[src/rtl/fmdll_lock_det.sv]
// -----------------------------------------------------------------------------
// fmdll_lock_det
//   Lock detector for the frequency-multiplying DLL. It watches the delay-line
//   control code Q on every CLK_exit edge. Lock is declared once Q has stayed
//   within +/-TOL of an anchor code for LOCK_CNT consecutive samples. Lock is
//   dropped after UNLOCK_CNT consecutive out-of-window samples. If lock is not
//   reached within TIMEOUT acquisition cycles, the block enters FAIL.
//
//   Optional feature macro: FMDLL_LOCK_TRACK_EN
//     defined   -> in LOCK, each in-window sample refreshes code_locked, so the
//                  window follows slow drift.
//     undefined -> code_locked is frozen for the whole LOCK residency.
//
// Ports
//   CLK_exit    in   1       reference clock (only clock)
//   rst_n       in   1       asynchronous active-low reset
//   en          in   1       enable; low returns the block to IDLE
//   Q           in   CODE_W  control code, synchronous to CLK_exit
//   locked      out  1       lock indication (registered)
//   lock_fail   out  1       acquisition timeout, sticky while en is high
//   state       out  2       IDLE=00 ACQ=01 LOCK=10 FAIL=11
//   code_locked out  CODE_W  reference code held while in LOCK
//   unlock_evt  out  1       one-cycle pulse on each LOCK->ACQ transition
// -----------------------------------------------------------------------------
module fmdll_lock_det #(
  parameter int CODE_W     = 10,
  parameter int TOL        = 1,
  parameter int LOCK_CNT   = 16,
  parameter int UNLOCK_CNT = 4,
  parameter int TIMEOUT    = 1023
) (
  input  logic              CLK_exit,
  input  logic              rst_n,
  input  logic              en,
  input  logic [CODE_W-1:0] Q,
  output logic              locked,
  output logic              lock_fail,
  output logic [1:0]        state,
  output logic [CODE_W-1:0] code_locked,
  output logic              unlock_evt
);

  // Counter widths: each limit fits with one spare bit so limit itself is
  // representable and saturation never aliases onto a compare value.
  localparam int SW = $clog2(LOCK_CNT) + 1;
  localparam int MW = $clog2(UNLOCK_CNT) + 1;
  localparam int TW = $clog2(TIMEOUT) + 1;

  localparam logic [SW-1:0]   LOCK_CNT_C   = SW'(LOCK_CNT);
  localparam logic [MW-1:0]   UNLOCK_CNT_C = MW'(UNLOCK_CNT);
  localparam logic [TW-1:0]   TIMEOUT_C    = TW'(TIMEOUT);
  localparam logic [CODE_W:0] TOL_C        = (CODE_W + 1)'(TOL);

  typedef enum logic [1:0] {
    ST_IDLE = 2'b00,
    ST_ACQ  = 2'b01,
    ST_LOCK = 2'b10,
    ST_FAIL = 2'b11
  } state_t;

  // Absolute difference with one extra bit so 0x000 vs 0x3FF does not wrap.
  function automatic logic [CODE_W:0] abs_diff(input logic [CODE_W-1:0] a,
                                               input logic [CODE_W-1:0] b);
    logic [CODE_W:0] ea;
    logic [CODE_W:0] eb;
    ea = {1'b0, a};
    eb = {1'b0, b};
    if (ea >= eb) begin
      abs_diff = ea - eb;
    end else begin
      abs_diff = eb - ea;
    end
  endfunction

  state_t            state_r, state_nx;
  logic [CODE_W-1:0] ref_r, ref_nx;
  logic [CODE_W-1:0] code_r, code_nx;
  logic [SW-1:0]     stab_r, stab_nx, stab_inc_s;
  logic [MW-1:0]     miss_r, miss_nx, miss_inc_s;
  logic [TW-1:0]     tmo_r, tmo_nx, tmo_inc_s;
  logic              locked_r, locked_nx;
  logic              fail_r, fail_nx;
  logic              evt_r, evt_nx;
  logic [CODE_W-1:0] cmp_s;
  logic              in_win_s;

  // Window test: ACQ compares against the anchor, LOCK against the locked code.
  always_comb begin
    cmp_s = ref_r;
    if (state_r == ST_LOCK) begin
      cmp_s = code_r;
    end else begin
      cmp_s = ref_r;
    end
    in_win_s   = (abs_diff(Q, cmp_s) <= TOL_C);
    stab_inc_s = (&stab_r) ? stab_r : stab_r + SW'(1);
    miss_inc_s = (&miss_r) ? miss_r : miss_r + MW'(1);
    tmo_inc_s  = (&tmo_r)  ? tmo_r  : tmo_r  + TW'(1);
  end

  // Next-state and next-output logic.
  always_comb begin
    state_nx  = state_r;
    ref_nx    = ref_r;
    code_nx   = code_r;
    stab_nx   = stab_r;
    miss_nx   = miss_r;
    tmo_nx    = tmo_r;
    locked_nx = locked_r;
    fail_nx   = fail_r;
    evt_nx    = 1'b0;

    if (!en) begin
      state_nx  = ST_IDLE;
      ref_nx    = '0;
      code_nx   = '0;
      stab_nx   = '0;
      miss_nx   = '0;
      tmo_nx    = '0;
      locked_nx = 1'b0;
      fail_nx   = 1'b0;
    end else begin
      case (state_r)
        ST_IDLE: begin
          state_nx = ST_ACQ;
          ref_nx   = Q;
          stab_nx  = '0;
          tmo_nx   = '0;
          miss_nx  = '0;
        end
        ST_ACQ: begin
          tmo_nx = tmo_inc_s;
          if (in_win_s) begin
            stab_nx = stab_inc_s;
          end else begin
            stab_nx = '0;
            ref_nx  = Q;
          end
          // Lock takes priority over a simultaneous timeout.
          if (in_win_s && (stab_inc_s == LOCK_CNT_C)) begin
            state_nx  = ST_LOCK;
            locked_nx = 1'b1;
            code_nx   = Q;
            miss_nx   = '0;
          end else if (tmo_inc_s == TIMEOUT_C) begin
            state_nx = ST_FAIL;
            fail_nx  = 1'b1;
          end else begin
            state_nx = ST_ACQ;
          end
        end
        ST_LOCK: begin
          if (in_win_s) begin
            miss_nx = '0;
`ifdef FMDLL_LOCK_TRACK_EN
            code_nx = Q;
`else
            code_nx = code_r;
`endif
          end else if (miss_inc_s == UNLOCK_CNT_C) begin
            state_nx  = ST_ACQ;
            locked_nx = 1'b0;
            evt_nx    = 1'b1;
            ref_nx    = Q;
            stab_nx   = '0;
            tmo_nx    = '0;
            miss_nx   = '0;
          end else begin
            miss_nx = miss_inc_s;
          end
        end
        ST_FAIL: begin
          fail_nx = 1'b1;
        end
        default: begin
          state_nx = ST_IDLE;
        end
      endcase
    end
  end

  // State and output registers.
  always_ff @(posedge CLK_exit or negedge rst_n) begin
    if (!rst_n) begin
      state_r  <= ST_IDLE;
      ref_r    <= '0;
      code_r   <= '0;
      stab_r   <= '0;
      miss_r   <= '0;
      tmo_r    <= '0;
      locked_r <= 1'b0;
      fail_r   <= 1'b0;
      evt_r    <= 1'b0;
    end else begin
      state_r  <= state_nx;
      ref_r    <= ref_nx;
      code_r   <= code_nx;
      stab_r   <= stab_nx;
      miss_r   <= miss_nx;
      tmo_r    <= tmo_nx;
      locked_r <= locked_nx;
      fail_r   <= fail_nx;
      evt_r    <= evt_nx;
    end
  end

  assign state       = state_r;
  assign locked      = locked_r;
  assign lock_fail   = fail_r;
  assign code_locked = code_r;
  assign unlock_evt  = evt_r;

endmodule

[config.mk]
export PLATFORM = ihp-sg13g2
export DESIGN_NAME = fmdll_lock_det
export DESIGN_NICKNAME = d
export VERILOG_FILES = /design/src/rtl/fmdll_lock_det.sv
export SDC_FILE = /design/constraint.sdc
export NUM_CORES = 1
export LEC_CHECK = 0
export BUFFER_PORTS_ARGS = -buffer_cell sg13g2_buf_1
export CELL_PAD_IN_SITES_DETAIL_PLACEMENT = 1
export CELL_PAD_IN_SITES_GLOBAL_PLACEMENT = 2
export CORE_MARGIN = 20
export CORE_UTILIZATION = 35
export CTS_CLUSTER_SIZE = 8
export DETAILED_ROUTE_END_ITERATION = 7
export PLACE_DENSITY_LB_ADDON = 0.1
export SETUP_SLACK_MARGIN = 0.2
export SYNTH_ARGS = -nofsm -noshare
export SYNTH_HDL_FRONTEND = slang
export SYNTH_SLANG_ARGS = --single-unit
[constraint.sdc]
create_clock -name CLK_exit -period 2.6 [get_ports CLK_exit]
set_input_delay 0.26 -clock CLK_exit [delete_from_list [all_inputs] [get_ports CLK_exit]]
set_output_delay 0.26 -clock CLK_exit [all_outputs]
set_load 0.01 [all_outputs]
==> results of run 1 <==
-- worst max-delay path, cell delays in order (launching register included) --
cell             delay, ns
sg13g2_dfrbpq_2       0.18
sg13g2_nand2b_2       0.14
sg13g2_buf_8          0.11
sg13g2_mux2_2         0.15
sg13g2_xnor2_1        0.14
sg13g2_or4_1          0.21
sg13g2_o21ai_1        0.14
sg13g2_a21oi_2        0.17
sg13g2_buf_1          0.11
sg13g2_mux2_1         0.12
sg13g2_nand2_1        0.04
sg13g2_and4_2         0.24
sg13g2_a22oi_1        0.09
sg13g2_nand2b_2       0.19
sg13g2_buf_8          0.13
sg13g2_mux2_1         0.14
-- area by class of cell --
class | instances | area, sq um | area share
repair buffers | 105 | 994 | 0.128
clock inverters | 4 | 21.8 | 0.00281
multi-input cells | 380 | 4150 | 0.535
flip-flops and latches | 44 | 2160 | 0.279
clock buffers | 9 | 212 | 0.0274
inverters | 39 | 212 | 0.0274
-- layout by cell type (no fill, tap or decap), types with 2 or more instances in the layout --
cell type and instances:
sg13g2_nand2b_2 2, sg13g2_dfrbpq_2 2, sg13g2_and2_1 14, sg13g2_nor4_1 5, sg13g2_inv_1 43, sg13g2_or2_1 4
sg13g2_dfrbpq_1 42, sg13g2_nand2b_1 21, sg13g2_or4_1 2, sg13g2_nor3_2 3, sg13g2_nand3b_1 2, sg13g2_or3_1 3
sg13g2_o21ai_1 53, sg13g2_mux2_1 35, sg13g2_nor3_1 15, sg13g2_xor2_1 3, sg13g2_a22oi_1 12, sg13g2_xnor2_1 6
sg13g2_a21oi_1 21, sg13g2_mux2_2 4, sg13g2_nand4_1 13, sg13g2_a21oi_2 12, sg13g2_nor2b_1 14, sg13g2_nor2b_2 2
sg13g2_nand2_2 2, sg13g2_nor2_1 49, sg13g2_buf_4 3, sg13g2_a21o_1 5, sg13g2_buf_1 82, sg13g2_nand2_1 38
sg13g2_buf_2 8, sg13g2_nor4_2 6, sg13g2_nand3_1 8, sg13g2_a221oi_1 19, sg13g2_buf_8 21, sg13g2_a21o_2 2
-- cell usage after synthesis, drive strengths merged --
library cell	number	share of area
a21o	7	0.013
a21oi	33	0.045
a221oi	19	0.040
a22oi	12	0.019
and2	14	0.019
and3	2	0.0037
and4	1	0.0021
buf	39	0.067
dfrbpq	44	0.31
inv	39	0.031
mux2	39	0.10
mux4	1	0.0056
nand2	40	0.043
nand2b	23	0.031
nand3	8	0.011
nand3b	2	0.0037
nand4	13	0.021
nor2	50	0.053
nor2b	16	0.021
nor3	18	0.025
nor4	11	0.022
o21ai	53	0.070
or2	4	0.0053
or3	3	0.0056
or4	2	0.0042
xnor2	6	0.013
xor2	3	0.0064
-- sequential cells by signal, summed over array words and instances, names as in the netlist --
name	cells
code_locked	10
tmo_r	11
lock_fail	1
state	2
unlock_evt	1
stab_r	5
miss_r	3
locked	1
ref_r	10
-- worst max-delay path by stage --
stage                endpoint  slack, ns  cells after the start
2_1_floorplan  code_locked[0]       0.20                     17
3_3_place_gp         state[1]      -0.04                     15
3_5_place_dp         tmo_r[6]       0.02                     16
4_1_cts             stab_r[1]       0.13                     15
5_1_grt        code_locked[5]       0.02                     16
6_report             ref_r[1]       0.16                     15
-- kinds of logic (layout without fill, tap and decap cells) --
logic type             after synthesis  after routing  synth area share
buffers and inverters               78            157            0.0983
flip-flops                          44             44             0.315
multiplexers                        40             40             0.109
XOR/XNOR                             9              9            0.0191
AND/OR/NAND/NOR                    207            207             0.271
AO/OA/AOI/OAI                      124            124             0.188
-- where the power goes --
part / internal (mW) / switching (mW) / total (mW)
Combinational: 0.104 / 0.145 / 0.249
Sequential: 0.926 / 0.00670 / 0.933
Clock: 0.259 / 0.177 / 0.436
-- routing by layer --
layer / wire [um] / share of wire / track usage
Metal4: 199 / 0.012 / 0
Metal3: 6420 / 0.40 / 0.101
Metal5: 0 / 0 / 0
Metal2: 9480 / 0.59 / 0.185
-- per-stage QoR --
step	cell area, sq um	util	std cells	hold slack, ns	power (mW)
6_report	7750	0.408	581	0.307	1.62
2_1_floorplan	6850	-	502	0.278	1.11
4_1_cts	7460	0.392	568	0.310	1.62
3_5_place_dp	7040	0.370	546	0.301	1.17
3_3_place_gp	7040	0.370	546	0.305	1.17
5_1_grt	7750	0.408	581	0.317	1.69
-- timing repair --
| action | in CTS | in global routing |
|---|---|---|
| setup buffers | 9 | 13 |
| setup endpoints to repair | 41 | 44 |
| gates resized for setup | 24 | 30 |
| pin swaps | 13 | 29 |
==> impl_results.md, run 1 <==
* First-pass GRT wire length at 25900 um
* GRT Residual Overflow at 0
* Worst setup EP type: flip-flop
* Tap cell instance count at 0
* Via-to-Cell Ratio at 6.34
* Maximum number of pins on one net before global-route repair at 9
* Achievable frequency at 410 MHz
* CTS sink cnt at 44
* Total power density per cell area at 209 mW/mm^2
* Estimated wirelength of the detail-placed design at 12800 um
* Post-CTS Hold Buffers at 0
* Total Die Area at 0.0323 sq mm
* Mean area per synthesized cell at 13.6 sq um
* Total Nets Final at 592
* Startpoint type of the worst setup path: flip-flop
* Worst reg2reg path startpoint: state[0]
* Reg-to-Reg End: ref_r[1]
* Mapped cell area at 0.00685 sq mm
* Pleak at 677 nW
* Register clock-pin slew on the reported worst setup and hold paths at 0.03 ns
* RSZ-0062 raised after global routing: yes
* Post-route fraction of the period consumed by the critical path at 0.938
* TritonCTS clock tree: done
* Number of primary I/O pins at 28
* Number of fill cells in the layout at 1436
* Routed length per instance at 27.7 um
* Cell depth of the worst flop-to-flop path at 15
* Number of max-fanout violations in the final report at 0
* Worst skew pair latency at 0.17 ns
* Max-cap violations at 0
* Count of unresolved DRC violations after routing at 0
* Synthesized instance count at 502
* Pins Over Slew Limit at 0
* CTS H-tree lvls at 3
* Result of the run: finished clean
* Total iterations of the first detailed-routing run at 4
* Starting Density at 0.360
* DR vias at 3686
* ANT cells at 0
* Number of antenna violations at the first check in global routing at 0
* Max transition margin at 0.863
* Area added between synthesis and finish at 13.1%
* Number of nets still failing antenna checks after routing at 0
* Final critical-path required period at 2.44 ns
* Detailed router's first-iteration violation count at 125
* Register area share after synthesis at 0.315
* Final hold violation count at 0
* Standard-cell row count at 36
* Worst-margin pin slew at 0.343 ns
* Setup slack of the worst register-to-register path at 0.16 ns
* CP Max Fanout at 8
* Fraction of final layout cells sized beyond drive strength 1 at 0.120
* Overall die height at 180 um
* Post-synthesis cell type count at 38
* Data arrival at the endpoint of the critical path at 2.49 ns
* Final TNS setup at 0 ns
* Count of yosys warnings during synthesis at 1
* Terminating pin of the worst hold path: stab_r[3]
* Net count after synthesis at 515
* Last weighted congestion value of the routability-driven placer at 0.469
* First element of the critical path: state[0]
* Setup-violating endpoint count in the final report at 0
* Data required, critical path at 2.65 ns
* Die width at 180 um
* Min-Delay Path Class: flip-flop to flip-flop
* Worst vdd rail ir drop at 3330 uV
* Clock root buffer master: sg13g2_buf_8
* Buffer depth of the longest clock path at 2
* Source of the worst hold timing path: stab_r[3]
* Global-route usage over all layers at 0.0691
* Vias in the first global route at 3995
* Number of cells on the worst hold path at 2
* Inserted Clock Buffers at 9
* Routed Wire Length at 16100 um
* Final Worst Setup Slack at 0.162 ns
* Setup slack after placement at 0.0229 ns
* Post-synthesis register bit count at 44
* Core footprint at 0.0190 sq mm
* WS Path Type: flip-flop to flip-flop
* Clock skew after layout at 0.00233 ns
* Input/output buffers at 27
Power figures use the tool's default switching activity.
==> inputs of run 2 (changes only) <==
--- a/config.mk
+++ b/config.mk
@@ -5,13 +5,14 @@
 export SDC_FILE = /design/constraint.sdc
 export NUM_CORES = 1
 export LEC_CHECK = 0
-export BUFFER_PORTS_ARGS = -buffer_cell sg13g2_buf_1
+export ABC_AREA = 1
 export CELL_PAD_IN_SITES_DETAIL_PLACEMENT = 1
 export CELL_PAD_IN_SITES_GLOBAL_PLACEMENT = 2
 export CORE_MARGIN = 20
 export CORE_UTILIZATION = 35
 export CTS_CLUSTER_SIZE = 8
 export DETAILED_ROUTE_END_ITERATION = 7
+export DONT_BUFFER_PORTS = 1
 export PLACE_DENSITY_LB_ADDON = 0.1
 export SETUP_SLACK_MARGIN = 0.2
 export SYNTH_ARGS = -nofsm -noshare
==> run 2 against run 1 <==
- critical path type unchanged
- first-iteration DRC count decreased by 15%
- sequential share of layout area increased by 4.5 points
- sequential power about the same
- via count decreased by 15%
==> impl_results.md, run 2 <==
* Total Nets Final at 575
* Cell depth of the worst flop-to-flop path at 26
* Via-to-Cell Ratio at 5.57
* Post-route fraction of the period consumed by the critical path at 0.948
* Total power at 1.40 mW
* Leading cell types in the layout, fill and taps excluded: 98 x sg13g2_nand2_1, 77 x sg13g2_inv_1, 76 x sg13g2_buf_1
* Setup slack of the worst register-to-register path at 0.14 ns
* Number of max-fanout violations in the final report at 0
* Final critical-path required period at 2.46 ns
* Pins Over Slew Limit at 0
* Overall die height at 166 um
* First-pass GRT wire length at 20600 um
* Routed Wire Length at 12800 um
* Net count after synthesis at 475
* Tap cell instance count at 0
* Number of primary I/O pins at 28
* DR vias at 3143
* CP Max Fanout at 8
* Total iterations of the first detailed-routing run at 4
* Final TNS setup at 0 ns
* Max-cap violations at 0
* Count of unresolved DRC violations after routing at 0
* Input/output buffers at 0
* Last weighted congestion value of the routability-driven placer at 0.484
* Post-synthesis cell type count at 27
* TritonCTS clock tree: done
* Inserted Clock Buffers at 9
* Max transition margin at 0.896
* Standard-cell row count at 32
* Count of yosys warnings during synthesis at 1
* Startpoint type of the worst setup path: flip-flop
* Final std cell area, no fill at 0.00667 sq mm
* Routed length per instance at 22.7 um
* Worst reg2reg path startpoint: state[0]
* Data required, critical path at 2.72 ns
* Achievable frequency at 406 MHz
* Synthesized instance count at 462
* Max reg flops at 11
* Leading cell type in the layout, fill and taps excluded: sg13g2_nand2_1
* Worst-margin pin slew at 0.261 ns
* Worst setup EP type: flip-flop
* Register clock-pin slew on the reported worst setup and hold paths at 0.05 ns
* CTS sink cnt at 44
* CTS H-tree lvls at 3
* Area added between synthesis and finish at 20.4%
* Mean area per synthesized cell at 12.0 sq um
* Fraction of final layout cells sized beyond drive strength 1 at 0.186
* GRT Residual Overflow at 0
* Pleak at 497 nW
* Total Die Area at 0.0275 sq mm
* Final core utilization at 0.440
* Core footprint at 0.0152 sq mm
* Total power density per cell area at 210 mW/mm^2
* Starting Density at 0.366
* Global-route usage over all layers at 0.0642
* Instance area at placement at 0.00581 sq mm
* Post-CTS Hold Buffers at 0
* Min-Delay Path Class: input pin to async pin
* Register area share after synthesis at 0.389
* Maximum number of pins on one net before global-route repair at 45
* Worst skew pair latency at 0.24 ns
* Post-synthesis register bit count at 44
* Buffer depth of the longest clock path at 2
* Cell type with the largest total area after synthesis: sg13g2_dfrbpq_1
* Setup-violating endpoint count in the final report at 0
* Setup slack after placement at -0.103 ns
* GR Util Metal3 at 0.105
* Estimated wirelength of the detail-placed design at 9550 um
* RSZ-0062 raised after global routing: yes
* Metal4 capacity usage during global routing at 0
* WS Path Type: flip-flop to flip-flop
* Synth top area cells: sg13g2_dfrbpq_1 39%, sg13g2_nand2_1 17%, sg13g2_inv_1 7.5%, sg13g2_o21ai_1 7.0%, sg13g2_nand3_1 4.6%
* Clock root buffer master: sg13g2_buf_4
* Die width at 166 um
* Vias in the first global route at 3394
* Result of the run: finished clean
* Worst vdd rail ir drop at 1770 uV
* Detailed router's first-iteration violation count at 106
* GR Layer Usage Metal2 at 0.158
* ANT cells at 0
* Number of nets still failing antenna checks after routing at 0
* Reg-to-Reg End: ref_r[4]
* Number of antenna violations at the first check in global routing at 0
* Final hold violation count at 0
* Top Usage Layer GRT: Metal2
* Mapped cell area at 0.00554 sq mm
* Most flops, register: tmo_r
* Leading cell types by count after synthesis: 131 x sg13g2_nand2_1, 76 x sg13g2_inv_1, 44 x sg13g2_dfrbpq_1
* Final Worst Setup Slack at 0.136 ns
* Dominant cell by count in the synthesized netlist: sg13g2_nand2_1
* Top_reg_cell synth: sg13g2_dfrbpq_1
* Clock skew after layout at 0.00440 ns
* Data arrival at the endpoint of the critical path at 2.58 ns
* Share of the synthesized area in the top cell type at 0.389
-- run 2: changes by cell type after synthesis, moves of 11 or more --
cell,change
sg13g2_nand2_1,+93
sg13g2_inv_1,+37
sg13g2_mux2_1,-35
sg13g2_buf_1,-20
sg13g2_nand3_1,+20
sg13g2_a221oi_1,-19
sg13g2_nor2_1,-18
sg13g2_nand2_2,+16
sg13g2_nor3_1,-16
sg13g2_and2_1,-13
sg13g2_a22oi_1,-11
-- run 2: worst max path at each step --
| stage | startpoint | endpoint | slack, ns | cells past startpoint |
|---|---|---|---|---|
| after CTS | state[0] | tmo_r[6] | 0.18 | 27 |
| after detailed placement | state[1] | code_locked[4] | -0.10 | 24 |
| after global routing | state[0] | ref_r[3] | -0.12 | 30 |
| after global placement | state[0] | code_locked[4] | -0.11 | 26 |
| after floorplan | state[1] | state[1] | 0.28 | 23 |
| final | state[0] | ref_r[4] | 0.14 | 26 |
-- run 2: worst max-delay path, cell delays in order (launching register included) --
cell,delay (ns)
sg13g2_dfrbpq_2,0.20
sg13g2_inv_4,0.03
sg13g2_nand2_2,0.09
sg13g2_buf_8,0.11
sg13g2_o21ai_1,0.12
sg13g2_nand2b_1,0.14
sg13g2_buf_1,0.09
sg13g2_buf_1,0.07
sg13g2_buf_1,0.07
sg13g2_buf_1,0.06
sg13g2_buf_1,0.06
sg13g2_buf_1,0.06
sg13g2_buf_1,0.06
sg13g2_buf_1,0.06
sg13g2_o21ai_1,0.06
sg13g2_o21ai_1,0.13
sg13g2_nand2_2,0.09
sg13g2_nand2_2,0.04
sg13g2_nand2_2,0.05
sg13g2_xor2_1,0.11
sg13g2_nand2_2,0.05
sg13g2_nand3_1,0.11
sg13g2_nand2_2,0.10
sg13g2_buf_8,0.09
sg13g2_buf_4,0.10
sg13g2_nand4_1,0.15
sg13g2_nand2_2,0.05
-- run 2: layout make-up --
type | instances | area [sq um]
Fill cell | 1172 | 8480
Timing Repair Buffer | 100 | 931
Clock buffer | 9 | 131
Inverter | 77 | 434
Multi-Input combinational cell | 330 | 3000
Sequential cell | 44 | 2160
Clock inverter | 4 | 21.8
-- run 2: repair_timing --
| action | in CTS | in global routing |
|---|---|---|
| gates resized for setup | 24 | 45 |
| pin swaps | 18 | 22 |
| setup buffers | 50 | 6 |
| endpoints found under the setup margin | 43 | 44 |
-- run 2: where the power goes --
part           internal, mW  total (mW)  switching [mW]
sequential            0.924       0.930         0.00597
combinational        0.0779       0.178           0.100
clock                 0.132       0.295           0.162
total                  1.13        1.40           0.269
-- run 2: per-stage QoR --
stage                     std cells  hold slack (ns)
after floorplan                 462            0.266
after global placement          495            0.277
after detailed placement        495            0.281
after CTS                       558            0.124
after global routing            564            0.104
final                           564            0.121
-- run 2: logic make-up (layout without fill, tap and decap cells) --
logic type / Yosys count / after routing / synth area share
xor gates and xnor gates: 4 / 4 / 0.0105
AOI/OAI and AO/OA: 68 / 68 / 0.114
buffers and inverters: 88 / 190 / 0.0995
muxes: 3 / 3 / 0.00982
and+or+nand+nor: 255 / 255 / 0.378
DFF: 44 / 44 / 0.389
-- run 2: routing by layer --
layer / vias up / routed length (um) / part of all wire
Metal1: 1687 / - / -
Metal2: 1416 / 6840 / 0.53
Metal4: 0 / 238 / 0.019
Metal3: 40 / 5750 / 0.45
Metal5: - / 0 / 0
==> inputs of run 3 (changes only) <==
==> constraint.sdc (replaced) <==
create_clock -name CLK_exit -period 2.6 [get_ports CLK_exit]
set_input_delay 0 -clock CLK_exit [delete_from_list [all_inputs] [get_ports CLK_exit]]
set_output_delay 0 -clock CLK_exit [all_outputs]
set_load 0.01 [all_outputs]
==> run 3 against run 2 <==
- critical path depth is 1 lower
- flip-flop and latch count stayed put
- clock skew grew 0.0022 ns
- cell count is 4.8% higher
- routed wire length up 8.3%
- die area stayed put
- largest power group unchanged
==> impl_results.md, run 3 (same netlist as run 2, synthesis figures left out) <==
* Result of the run: finished clean
* Achievable frequency at 397 MHz
* Die width at 166 um
* Number of primary I/O pins at 28
* Input/output buffers at 0
* WS Path Type: flip-flop to flip-flop
* Worst setup EP type: flip-flop
* Data arrival at the endpoint of the critical path at 2.63 ns
* Register clock-pin slew on the reported worst setup and hold paths at 0.05 ns
* GR Layer Usage Metal2 at 0.169
* Metal4 capacity usage during global routing at 0
* Startpoint type of the worst setup path: flip-flop
* Global-route usage over all layers at 0.0674
* Final core utilization at 0.465
* Clock root buffer master: sg13g2_buf_4
* Core footprint at 0.0152 sq mm
* GRT Residual Overflow at 0
* GR Util Metal3 at 0.108
* RSZ-0062 raised after global routing: yes
* Number of antenna violations at the first check in global routing at 0
* Detailed router's first-iteration violation count at 94
* Inserted Clock Buffers at 9
* Total power density per cell area at 204 mW/mm^2
* Standard-cell row count at 32
* Max-cap violations at 0
* Estimated wirelength of the detail-placed design at 9550 um
* Starting Density at 0.366
* Top Usage Layer GRT: Metal2
* Post-route fraction of the period consumed by the critical path at 0.969
* Tap cell instance count at 0
* DR vias at 3288
* First-pass GRT wire length at 21700 um
* Total Nets Final at 602
* Worst-margin pin slew at 0.272 ns
* Worst skew pair latency at 0.24 ns
* Max reg flops at 11
* Setup-violating endpoint count in the final report at 0
* ANT cells at 0
* Number of fill cells in the layout at 1159
* Overall die height at 166 um
* Pleak at 477 nW
* Leading cell types in the layout, fill and taps excluded: 99 x sg13g2_nand2_1, 83 x sg13g2_buf_1, 77 x sg13g2_inv_1
* Total Die Area at 0.0275 sq mm
* Routed Wire Length at 13900 um
* Routed length per instance at 23.5 um
* Number of max-fanout violations in the final report at 0
* CP Max Fanout at 8
* Most flops, register: tmo_r
* Count of unresolved DRC violations after routing at 0
* Vias in the first global route at 3496
* Via-to-Cell Ratio at 5.56
* Cell Count Post-Placement at 495
* Count of non-filler cells in the finished layout at 591
* TritonCTS clock tree: done
* Pins Over Slew Limit at 0
* Data required, critical path at 2.71 ns
* Worst vdd rail ir drop at 1640 uV
* Final critical-path required period at 2.52 ns
* Final hold violation count at 0
* Area added between synthesis and finish at 27.1%
* Buffer depth of the longest clock path at 2
* Total iterations of the first detailed-routing run at 4
* Fraction of final layout cells sized beyond drive strength 1 at 0.179
* CTS sink cnt at 44
* Leading cell type in the layout, fill and taps excluded: sg13g2_nand2_1
* Clock skew after layout at 0.00657 ns
* Maximum number of pins on one net before global-route repair at 45
* Number of nets still failing antenna checks after routing at 0
* CTS H-tree lvls at 3
* Last weighted congestion value of the routability-driven placer at 0.484
* Max transition margin at 0.892
* Min-Delay Path Class: input pin to flip-flop
## run 3: report_power, final
| group | switching (mW) | total, mW | internal, mW |
|---|---|---|---|
| sequential | 0.00606 | 0.930 | 0.924 |
| combinational | 0.117 | 0.212 | 0.0946 |
| clock | 0.166 | 0.298 | 0.132 |
| total | 0.289 | 1.44 | 1.15 |
## run 3: repair_timing
| item | CTS | global route |
|---|---|---|
| endpoints found under the hold margin | 68 | 0 |
| setup buffers | 50 | 5 |
| resized for setup | 24 | 46 |
| pin swaps | 18 | 24 |
| hold buffers | 19 | 0 |
| setup endpoints to repair | 43 | 44 |
## run 3: final timing paths
path	startpoint	endpoint	slack, ns	depth (start not counted)
setup reg to reg	state[0]	tmo_r[1]	0.08	25
hold / removal	en	ref_r[1]	0.15	3
setup / recovery	state[0]	tmo_r[1]	0.08	25
min in group asynchronous	rst_n	tmo_r[8]	0.41	2
max in group asynchronous	rst_n	ref_r[0]	1.48	4
hold reg to reg	ref_r[6]	ref_r[6]	0.29	2
## run 3: stage by stage
stage	total power [mW]	setup WS, ns	setup TNS (ns)	hold WS [ns]	area, sq um
floorplan	1.06	0.278	0	0.0970	5540
global placement	1.09	-0.107	-0.735	0.116	5810
detailed placement	1.09	-0.103	-0.819	0.120	5810
CTS	1.43	0.183	0	0.126	6750
global route	1.50	-0.172	-4.05	0.172	7040
finish	1.44	0.0807	0	0.145	7040
## run 3: layout make-up
cell class,instances,area (sq um),area share
repair buffers,127,1300,0.185
inverters,77,434,0.0616
multi-input cells,330,2990,0.425
flip-flops and latches,44,2160,0.307
clock inverters,4,21.8,0.00309
clock buffers,9,131,0.0186
## run 3: layer usage
layer   wire length, um  part of all wire  vias to the layer above
Metal1                -                 -                     1738
Metal2             7630              0.55                     1508
Metal3             6070              0.44                       42
Metal4              199             0.014                        0
Metal5                0                 0                        -
## run 3: critical path, cell delays in order (launching register included)
cell             delay [ns]
sg13g2_dfrbpq_2        0.20
sg13g2_inv_4           0.03
sg13g2_nand2_2         0.09
sg13g2_buf_8           0.11
sg13g2_o21ai_1         0.14
sg13g2_nand2b_2        0.14
sg13g2_nand2_2         0.06
sg13g2_nor2_2          0.09
sg13g2_buf_2           0.10
sg13g2_nand2_2         0.06
sg13g2_nand3_1         0.08
sg13g2_buf_2           0.12
sg13g2_buf_1           0.08
sg13g2_nand3_1         0.08
sg13g2_nand2_1         0.06
sg13g2_xnor2_1         0.09
sg13g2_nand2_1         0.06
sg13g2_nor2_1          0.06
sg13g2_nor2b_2         0.12
sg13g2_nand2_2         0.08
sg13g2_nand3_1         0.08
sg13g2_nand2_2         0.11
sg13g2_nand2_2         0.11
sg13g2_buf_8           0.13
sg13g2_nand2_1         0.06
sg13g2_o21ai_1         0.05
